--- src/rtl/sync_tx_sched.sv ---
// Round-robin scheduler that time-shares one synchronizer chain input between NREQ requesters.
// Each transfer holds ODATA with OVALID high for HOLD cycles, then spends one GAP cycle pulsing ACK.
module sync_tx_sched #(
  parameter int NREQ = 4,
  parameter int W    = 4,
  parameter int HOLD = 3
) (
  input  logic              CLK,
  input  logic              RST,
  input  logic [NREQ-1:0]   REQ,
  input  logic [NREQ*W-1:0] REQ_DATA,
  output logic [NREQ-1:0]   ACK,
  output logic [W-1:0]      ODATA,
  output logic              OVALID,
  output logic [1:0]        OSRC,
  output logic              BUSY
);

  typedef enum logic [1:0] {S_IDLE, S_HOLD, S_GAP} state_t;

  state_t              state, state_nxt;
  logic [3:0]          cnt;
  logic [1:0]          last;
  logic [3:0]          req_pad;
  logic [3:0][W-1:0]   data_pad;
  logic [3:0]          ack_pad;
  logic                gnt_vld;
  logic [1:0]          gnt_idx;

  // Pad to the 4-requester maximum so every select uses a plain 2-bit index.
  always_comb begin
    req_pad  = 4'(REQ);
    data_pad = '0;
    for (int i = 0; i < NREQ; i++) data_pad[i] = REQ_DATA[i*W +: W];
  end

  // Search upward from last+1 with wrap; the previous grantee is examined last.
  always_comb begin
    logic [2:0] s;
    gnt_vld = 1'b0;
    gnt_idx = last;
    for (int j = 1; j <= NREQ; j++) begin
      s = {1'b0, last} + 3'(j);
      if (s >= 3'(NREQ)) s = s - 3'(NREQ);
      if (!gnt_vld && req_pad[s[1:0]]) begin
        gnt_vld = 1'b1;
        gnt_idx = s[1:0];
      end
    end
  end

  always_ff @(posedge CLK) begin
    if (RST) state <= S_IDLE;
    else     state <= state_nxt;
  end

  always_comb begin
    state_nxt = state;
    case (state)
      S_IDLE:  if (gnt_vld)    state_nxt = S_HOLD;
      S_HOLD:  if (cnt == '0)  state_nxt = S_GAP;
      S_GAP:                   state_nxt = S_IDLE;
      default:                 state_nxt = S_IDLE;
    endcase
  end

  // ODATA/OSRC load only on a grant, so they stay frozen through HOLD, GAP and IDLE.
  always_ff @(posedge CLK) begin
    if (RST) begin
      cnt   <= '0;
      last  <= 2'(NREQ-1);
      ODATA <= '0;
      OSRC  <= '0;
    end else if (state == S_IDLE && gnt_vld) begin
      cnt   <= 4'(HOLD-1);
      last  <= gnt_idx;
      ODATA <= data_pad[gnt_idx];
      OSRC  <= gnt_idx;
    end else if (state == S_HOLD && cnt != '0) begin
      cnt   <= cnt - 4'd1;
    end
  end

  always_comb begin
    ack_pad = '0;
    if (state == S_GAP) ack_pad[OSRC] = 1'b1;
    ACK    = ack_pad[NREQ-1:0];
    OVALID = (state == S_HOLD);
    BUSY   = (state != S_IDLE);
  end

endmodule

--- config.mk ---
export PLATFORM = ihp-sg13g2
export DESIGN_NAME = sync_tx_sched
export DESIGN_NICKNAME = d
export VERILOG_FILES = /design/src/rtl/sync_tx_sched.sv
export SDC_FILE = /design/constraint.sdc
export NUM_CORES = 1
export LEC_CHECK = 0
export BUFFER_PORTS_ARGS = -buffer_cell sg13g2_buf_2
export CAP_MARGIN = 20
export CORE_MARGIN = 25
export CORE_UTILIZATION = 40
export CTS_BUF_LIST = sg13g2_buf_16
export DETAILED_ROUTE_END_ITERATION = 10
export GPL_ROUTABILITY_DRIVEN = 0
export PLACE_DENSITY_LB_ADDON = 0.08
export SYNTH_ARGS = -nofsm -noshare
export SYNTH_HDL_FRONTEND = slang
export SYNTH_SLANG_ARGS = --single-unit
export TNS_END_PERCENT = 100
--- constraint.sdc ---
create_clock -name CLK -period 1.6 [get_ports CLK]
set_input_delay 0.32 -clock CLK [delete_from_list [all_inputs] [get_ports CLK]]
set_output_delay 0.32 -clock CLK [all_outputs]
set_load 0.02 [all_outputs]
==> qor.json, run 1 <==
{
  "synthesis": {
    "post_synth_instance_area_mm2": 0.001947,
    "synth_cell_types": 31,
    "synth.ff_latch_count": 14,
    "synth_xor_xnor_area_share_pct": 0.7456,
    "synth-seq-area-share_pct": 35.23,
    "synth_comb_area_leader": "simple AND/OR/NAND/NOR gates",
    "mux_contribution_to_synthesized_area_pct": 2.889,
    "synthesis.yosys.warnings": 1,
    "synth_area_per_cell_um2": 13.43,
    "synth_compound_area_share_pct": 13.79,
    "synthesis.instances": 145,
    "synth-simple-area-share_pct": 38.02
  },
  "drt": {
    "drtIter0Drc": 71,
    "drt_pass1_iterations": 4,
    "remaining_drc_errors": 0,
    "postRouteAntennaNets": 0,
    "viasPerCell": 5.747,
    "routed_wire_length_per_instance_um": 22.99,
    "drt_wl_total_um": 4368,
    "route.vias.total": 1092
  },
  "floorplanning": {
    "initial_core_util_pct": 41.40,
    "standard_cell_core_area_mm2": 0.004703,
    "fp-row-count": 18,
    "count_of_inserted_tapcells": 0,
    "fp.dieH_um": 119.8,
    "die-width_um": 119.8,
    "io_pins": 34,
    "die_area_mm2": 0.01434
  },
  "timing": {
    "layout_worst_path_cycle_share_pct": 83.87,
    "highest_clock_rate_mhz": 745.2,
    "setup_total_negative_slack_ns": 0,
    "finalHoldWorstSlack_ns": 0.2996,
    "report.final.hold_viol_count": 0,
    "report.final.setup_viol": 0,
    "final.setup.worst_slack_ns": 0.2580,
    "tightestPinTransition_ns": 0.2709,
    "layout_min_cycle_time_ns": 1.342,
    "max-slew-margin-rel_pct": 89.20,
    "setup_repair_after_global_routing_missed_its_margin": "no",
    "report.final.slew_viol_count": 0,
    "drv_fanout": 0,
    "finClkSkew_ns": 0.0008918
  },
  "power": {
    "leakage_uw": 0.1513,
    "ir_worst_vdd_mv": 1.760,
    "pwr_density_cell_mw_per_mm2": 487.7,
    "fin_total_pwr_uw": 1178
  },
  "clock_tree": {
    "cts-root-buf": "sg13g2_buf_16",
    "clk_path_buf_depth": 2,
    "cts_tree": "done",
    "cts.hold.buffers_added": 0,
    "worst_skew_pair.late_latency_ns": 0.12,
    "tritoncts.num_buffers": 3,
    "clock_sink_count": 14,
    "htree_num_levels": 1,
    "post-cts-setup-buffers": 0,
    "post_cts_resize_count": 0,
    "clk_pin_slew_worst_paths_ns": 0.02
  },
  "grt": {
    "antenna_violations_before_repair": 0,
    "number_of_global_route_vias_before_repair": 1166,
    "grt_pass1_wl_um": 6991,
    "grt_start_max_net_pins": 9,
    "globalRouteOverflowTotal": 0,
    "global_route.usage.total_pct": 4.393
  },
  "worst_setup_path": {
    "worstRegToRegCells": 5,
    "r2r_setup_slack_ns": 0.26,
    "cp.arrival_ns": 1.32,
    "cp.required_ns": 1.58,
    "end_kind": "register",
    "worst_setup_path_start_kind": "register",
    "path_class": "reg -> reg",
    "worstReg2RegStart": "last[1]$_SDFFE_PP1P_",
    "crit_slowest_cell": "sg13g2_dfrbpq_1",
    "max_stage_delay_ns": 0.27,
    "crit_start": "last[1]$_SDFFE_PP1P_",
    "worstPathMaxFanout": 8,
    "crit_path_cell_trace": "mux2_2, nor2b_2, nor3_2, mux2_1, a221oi_1"
  },
  "layout": {
    "areaGrowthSynthToFinish_pct": 24.04,
    "register_area_um2": 685.8,
    "count_of_antenna_diodes_in_the_layout": 0,
    "final_layout_size_suffix_gt1_share_pct": 21.58,
    "nets": 214,
    "num-fill-cells": 302,
    "multiInputGateArea_mm2": 0.001080,
    "finalCoreUtilization_pct": 51.35
  },
  "hold_path": {
    "hold_sp": "cnt[3]$_SDFFE_PP0P_",
    "min-delay-path-class": "reg -> reg",
    "timing.hold.worst_path_depth": 1
  },
  "outcome": {
    "run_status": "completed"
  },
  "flow_run": {
    "max_cap_viol_count": 0
  },
  "placement": {
    "detailedPlace.worstSlack_ns": 0.1980,
    "buffer_ports.inserted": 33,
    "dp_hpwl_um": 3676
  }
}
[final cells by class]
class	instances	area share (%)
Timing Repair Buffer	38	13.90
Tie cell	14	4.207
Clock buffer	3	5.635
Inverter	14	3.156
Sequential cell	14	28.40
Multi-Input combinational cell	107	44.70
[path summary, 6_finish.rpt]
| check | to |
|---|---|
| worst max-delay path | ODATA[1]$_SDFFE_PP0P_ |
| worst min-delay path | state[1]$_SDFFE_PP0P_ |
| worst max register to register | ODATA[1]$_SDFFE_PP0P_ |
| worst min register to register | state[1]$_SDFFE_PP0P_ |
[sequential cells by signal (all words and copies together) (netlist names)]
name   count
cnt        4
last       2
OSRC       2
ODATA      4
state      2
[routing by layer]
metal | wire length (um) | vias to the layer above | part of all wire [%] | GRT usage, %
Metal5 | 0 | - | 0 | 0
Metal3 | 2036 | 27 | 47 | 7.270
Metal2 | 2252 | 468 | 52 | 10.68
Metal1 | - | 597 | - | -
Metal4 | 78 | 0 | 1.8 | 0
[critical path: cells and delay by family (launching register included)]
| kind | cells | cell delay (ns) |
|---|---|---|
| simple gates | 2 | 0.32 |
| compound gates | 1 | 0.13 |
| mux | 2 | 0.48 |
| flops | 1 | 0.27 |
[cells by family after synthesis]
| kind of cell | after synthesis |
|---|---|
| AO/OA/AOI/OAI | 28 |
| XOR/XNOR | 1 |
| buffers and inverters | 23 |
| flip-flops | 14 |
| multiplexers | 3 |
| other | 1 |
| AND/OR/NAND/NOR | 75 |
[where the power goes]
part	internal, uW	total (uW)	switching (uW)
sequential	529	555	26.4
clock	273	366	93.2
combinational	112	256	145
[layout by cell type (no fill, tap or decap), types with 2 or more instances in the layout]
cell type / netlist / routed
sg13g2_buf_2: 1 / 33
sg13g2_nand3_1: 19 / 19
sg13g2_o21ai_1: 17 / 17
sg13g2_dfrbpq_1: 14 / 14
sg13g2_tiehi: 1 / 14
sg13g2_inv_1: 14 / 14
sg13g2_nor4_1: 9 / 9
sg13g2_nand3b_1: 8 / 8
sg13g2_a21oi_1: 8 / 8
sg13g2_nor2_1: 7 / 7
sg13g2_nor2b_1: 7 / 7
sg13g2_nand2b_1: 6 / 6
sg13g2_nor3_1: 6 / 6
sg13g2_buf_1: 5 / 5
sg13g2_or2_1: 3 / 3
sg13g2_buf_16: 0 / 3
sg13g2_and2_1: 2 / 2
sg13g2_mux2_1: 2 / 2
sg13g2_or3_1: 2 / 2
[cell usage after synthesis]
| cell type | number | share of area, % |
|---|---|---|
| sg13g2_a21o_1 | 1 | 0.65 |
| sg13g2_a21oi_1 | 8 | 3.7 |
| sg13g2_a21oi_2 | 1 | 0.75 |
| sg13g2_a221oi_1 | 1 | 0.75 |
| sg13g2_and2_1 | 2 | 0.93 |
| sg13g2_and3_1 | 1 | 0.65 |
| sg13g2_and4_1 | 1 | 0.75 |
| sg13g2_buf_1 | 5 | 1.9 |
| sg13g2_buf_2 | 1 | 0.47 |
| sg13g2_buf_4 | 2 | 1.5 |
| sg13g2_buf_8 | 1 | 1.2 |
| sg13g2_dfrbpq_1 | 14 | 35 |
| sg13g2_inv_1 | 14 | 3.9 |
| sg13g2_mux2_1 | 2 | 1.9 |
| sg13g2_mux2_2 | 1 | 1.0 |
| sg13g2_nand2_1 | 1 | 0.37 |
| sg13g2_nand2b_1 | 6 | 2.8 |
| sg13g2_nand3_1 | 19 | 8.9 |
| sg13g2_nand3b_1 | 8 | 5.2 |
| sg13g2_nor2_1 | 7 | 2.6 |
| sg13g2_nor2_2 | 1 | 0.56 |
| sg13g2_nor2b_1 | 7 | 3.3 |
| sg13g2_nor2b_2 | 1 | 0.65 |
| sg13g2_nor3_1 | 6 | 2.8 |
| sg13g2_nor3_2 | 1 | 0.84 |
| sg13g2_nor4_1 | 9 | 5.0 |
| sg13g2_o21ai_1 | 17 | 7.9 |
| sg13g2_or2_1 | 3 | 1.4 |
| sg13g2_or3_1 | 2 | 1.3 |
| sg13g2_tiehi | 1 | 0.37 |
| sg13g2_xnor2_1 | 1 | 0.75 |
[per-stage QoR]
| step | instance area [um2] | instances |
|---|---|---|
| global placement | 2279 | 187 |
| floorplan | 2041 | 158 |
| CTS | 2415 | 190 |
| detailed placement | 2279 | 187 |
| finish | 2415 | 190 |
| global route | 2415 | 190 |
Note: power is estimated with default switching activity, not from simulation.
==> run 2: changes to the inputs <==
==> constraint.sdc (replaced) <==
create_clock -name CLK -period 1.08 [get_ports CLK]
set_input_delay 0.216 -clock CLK [delete_from_list [all_inputs] [get_ports CLK]]
set_output_delay 0.216 -clock CLK [all_outputs]
set_load 0.02 [all_outputs]
==> qor.json, run 2 (same netlist as run 1, synthesis figures left out) <==
{
  "clock_tree": {
    "worst_skew_pair.late_latency": {"value": 0.12, "unit": "ns", "change": "about the same"},
    "htree_num_levels": {"value": 1, "change": "unchanged"},
    "tritoncts.num_buffers": {"value": 3, "change": "unchanged"},
    "cts_tree": "done",
    "cts-root-buf": "sg13g2_buf_16",
    "clock_sink_count": {"value": 14, "change": "unchanged"},
    "clk_path_buf_depth": {"value": 2, "change": "unchanged"},
    "clk_pin_slew_worst_paths": {"value": 0.02, "unit": "ns", "change": "about the same"}
  },
  "drt": {
    "top_signal_layer_used": "Metal4",
    "remaining_drc_errors": {"value": 0, "change": "unchanged"},
    "drtIter0Drc": {"value": 32, "change": "-55%"},
    "routed_wire_length_per_instance": {"value": 22.03, "unit": "um", "change": "-4.2%"},
    "dr_wl_metal3": {"value": 2124, "unit": "um", "change": "+4.3%"},
    "postRouteAntennaNets": {"value": 0, "change": "unchanged"},
    "viasPerCell": {"value": 5.543, "change": "-3.6%"},
    "route.vias.total": {"value": 1153, "change": "+5.6%"},
    "drt_wl_total": {"value": 4583, "unit": "um", "change": "+4.9%"},
    "total_routed_wire_length_on_the_metal2_layer": {"value": 2380, "unit": "um", "change": "+5.7%"},
    "drt_pass1_iterations": {"value": 4, "change": "unchanged"},
    "metal4_wirelength": {"value": 79, "unit": "um", "change": "+1.3%"}
  },
  "timing": {
    "max-slew-margin-rel": {"value": 89.10, "unit": "%", "change": "-0.098 points"},
    "layout_worst_path_cycle_share": {"value": 97.46, "unit": "%", "change": "+14 points"},
    "report.final.slew_viol_count": {"value": 0, "change": "unchanged"},
    "drv_fanout": {"value": 0, "change": "unchanged"},
    "setup_repair_after_global_routing_missed_its_margin": "yes",
    "highest_clock_rate": {"value": 950.1, "unit": "MHz", "change": "+27%"},
    "setup_total_negative_slack": {"value": 0, "unit": "ns", "change": "unchanged"},
    "report.final.setup_viol": {"value": 0, "change": "unchanged"},
    "report.final.hold_viol_count": {"value": 0, "change": "unchanged"},
    "layout_min_cycle_time": {"value": 1.053, "unit": "ns", "change": "-0.2894 ns"},
    "finClkSkew": {"value": 0.0006573, "unit": "ns", "change": "-0.0002345 ns"},
    "tightestPinTransition": {"value": 0.2733, "unit": "ns", "change": "+0.002449 ns"}
  },
  "floorplanning": {
    "die-width": {"value": 119.8, "unit": "um", "change": "unchanged"},
    "count_of_inserted_tapcells": {"value": 0, "change": "unchanged"},
    "fp-row-count": {"value": 18, "change": "unchanged"},
    "standard_cell_core_area": {"value": 0.004703, "unit": "mm2", "change": "unchanged"},
    "die_area": {"value": 0.01434, "unit": "mm2", "change": "unchanged"},
    "io_pins": {"value": 34, "change": "unchanged"},
    "fp.dieH": {"value": 119.8, "unit": "um", "change": "unchanged"},
    "initial_core_util": {"value": 41.40, "unit": "%", "change": "unchanged"}
  },
  "layout": {
    "multiInputGateArea": {"value": 0.001107, "unit": "mm2", "change": "+2.5%"},
    "num-fill-cells": {"value": 282, "change": "-6.6%"},
    "nets": {"value": 232, "change": "+8.4%"},
    "layout_common_cells": "sg13g2_buf_2, sg13g2_nand3_1, sg13g2_buf_1",
    "layout_commonest_cell": "sg13g2_buf_2",
    "biggestRegsByFlops": "ODATA (4), cnt (4)",
    "stdcell_count": {"value": 208, "change": "+9.5%"},
    "areaGrowthSynthToFinish_pct": 33.27,
    "final_layout_size_suffix_gt1_share": {"value": 24.52, "unit": "%", "change": "+2.9 points"},
    "count_of_antenna_diodes_in_the_layout": {"value": 0, "change": "unchanged"},
    "register_area": {"value": 687.7, "unit": "um2", "change": "+0.26%"}
  },
  "grt": {
    "grt_start_max_net_pins": {"value": 9, "change": "unchanged"},
    "antenna_violations_before_repair": {"value": 0, "change": "unchanged"},
    "global_route.usage.total": {"value": 4.349, "unit": "%", "change": "-0.043 points"},
    "grt_pass1_wl": {"value": 6991, "unit": "um", "change": "unchanged"},
    "globalRouteOverflowTotal": {"value": 0, "change": "unchanged"},
    "number_of_global_route_vias_before_repair": {"value": 1176, "change": "+0.86%"}
  },
  "worst_setup_path": {
    "buffers_plus_inverters_on_the_worst_setup_path": {"value": 0, "change": "unchanged"},
    "path_class": "reg -> reg",
    "end_kind": "register",
    "cp.arrival": {"value": 1.03, "unit": "ns", "change": "-0.29 ns"},
    "timing.critical_path.max_delay_family": "multiplexers",
    "worstPathMaxFanout": {"value": 3, "change": "-5"},
    "stages_on_the_worst_setup_path": {"value": 5, "change": "unchanged"},
    "worst_setup_path_start_kind": "register",
    "crit_slowest_cell": "sg13g2_mux2_1",
    "worstRegToRegCells": {"value": 5, "change": "unchanged"},
    "crit_path_cell_trace": "mux2_2, nor2b_2, nor3_2, mux2_1, a221oi_1",
    "max_stage_delay": {"value": 0.19, "unit": "ns", "change": "-0.08 ns"},
    "cp.required": {"value": 1.06, "unit": "ns", "change": "-0.52 ns"}
  },
  "power": {
    "ir_worst_vdd": {"value": 4.783, "unit": "mV", "change": "+170%"},
    "fin_total_pwr": {"value": 1800, "unit": "uW", "change": "+53%"},
    "leakage": {"value": 0.1453, "unit": "uW", "change": "-4.0%"},
    "pwr_density_cell": {"value": 693.9, "unit": "mW/mm2", "change": "+42%"},
    "sw_frac_of_total": {"value": 22.75, "unit": "%", "change": "+0.30 points"},
    "comb_power_share": {"value": 24.2, "unit": "%", "change": "+2.4 points"},
    "power_switching": {"value": 409.6, "unit": "uW", "change": "+55%"},
    "share_seq_of_total_power": {"value": 45.5, "unit": "%", "change": "-1.6 points"},
    "power_frac_clock": {"value": 30.3, "unit": "%", "change": "-0.8 points"},
    "cell_internal_pwr": {"value": 1391, "unit": "uW", "change": "+52%"}
  },
  "placement": {
    "dp_hpwl": {"value": 3756, "unit": "um", "change": "+2.2%"},
    "buffer_ports.inserted": {"value": 33, "change": "unchanged"},
    "dpl.cell_count": {"value": 204, "change": "+9.1%"}
  },
  "outcome": {
    "run_status": "completed"
  },
  "hold_path": {
    "min-delay-path-class": "reg -> reg",
    "timing.hold.worst_path_depth": {"value": 1, "change": "unchanged"}
  },
  "flow_run": {
    "max_cap_viol_count": {"value": 0, "change": "unchanged"}
  }
}
==> run 2: cell types whose count changed in the layout (fill, tap and decap cells not counted), sizes merged <==
cell | previous run | this run
buf | 41 | 59
==> run 2: per-layer routing <==
layer	vias to the layer above	GRT usage, %
Metal2	498	10.25
Metal5	-	0
Metal1	630	-
Metal3	25	7.447
Metal4	0	0
==> run 2: path summary, 6_finish.rpt <==
kind	from	slack [ns]	end
worst max register to register	last[1]$_SDFFE_PP1P_	0.03	ODATA[1]$_SDFFE_PP0P_
worst max-delay path	last[1]$_SDFFE_PP1P_	0.03	ODATA[1]$_SDFFE_PP0P_
worst min-delay path	cnt[3]$_SDFFE_PP0P_	0.30	state[1]$_SDFFE_PP0P_
worst min register to register	cnt[3]$_SDFFE_PP0P_	0.30	state[1]$_SDFFE_PP0P_
==> run 2: per-stage QoR <==
step           hold slack [ns]  setup slack, ns  cell area, um2  utilization, %
2_1_floorplan           0.2683         -0.05740            2041               -
3_3_place_gp            0.2917         -0.07408            2408           51.20
3_5_place_dp            0.3013         -0.04335            2408           51.20
4_1_cts                 0.3058          0.01096            2544           54.09
5_1_grt                 0.3247         -0.03713            2595           55.17
6_report                0.3040          0.02743            2595           55.17
==> run 2: power groups by stage <==
stage          registers [uW]  clock network (uW)  logic, uW
2_1_floorplan             835                   0        258
5_1_grt                   828                 577        483
4_1_cts                   819                 554        419
3_3_place_gp              820                   0        406
6_report                  819                 546        436
3_5_place_dp              824                   0        416
==> run 2: layout make-up <==
cell class / count / area share, %
multi-input combinational: 107 / 42.66
sequential: 14 / 26.50
tie: 14 / 3.916
timing repair buffer: 56 / 18.74
clock buffer: 3 / 5.245
inverter: 14 / 2.937
==> run 2: timing repair <==
item                                    CTS  global route
hold endpoints to repair                  0             0
resized for setup                         0             7
hold buffers                              0             0
setup buffers                             0             1
endpoints found under the setup margin    0             8
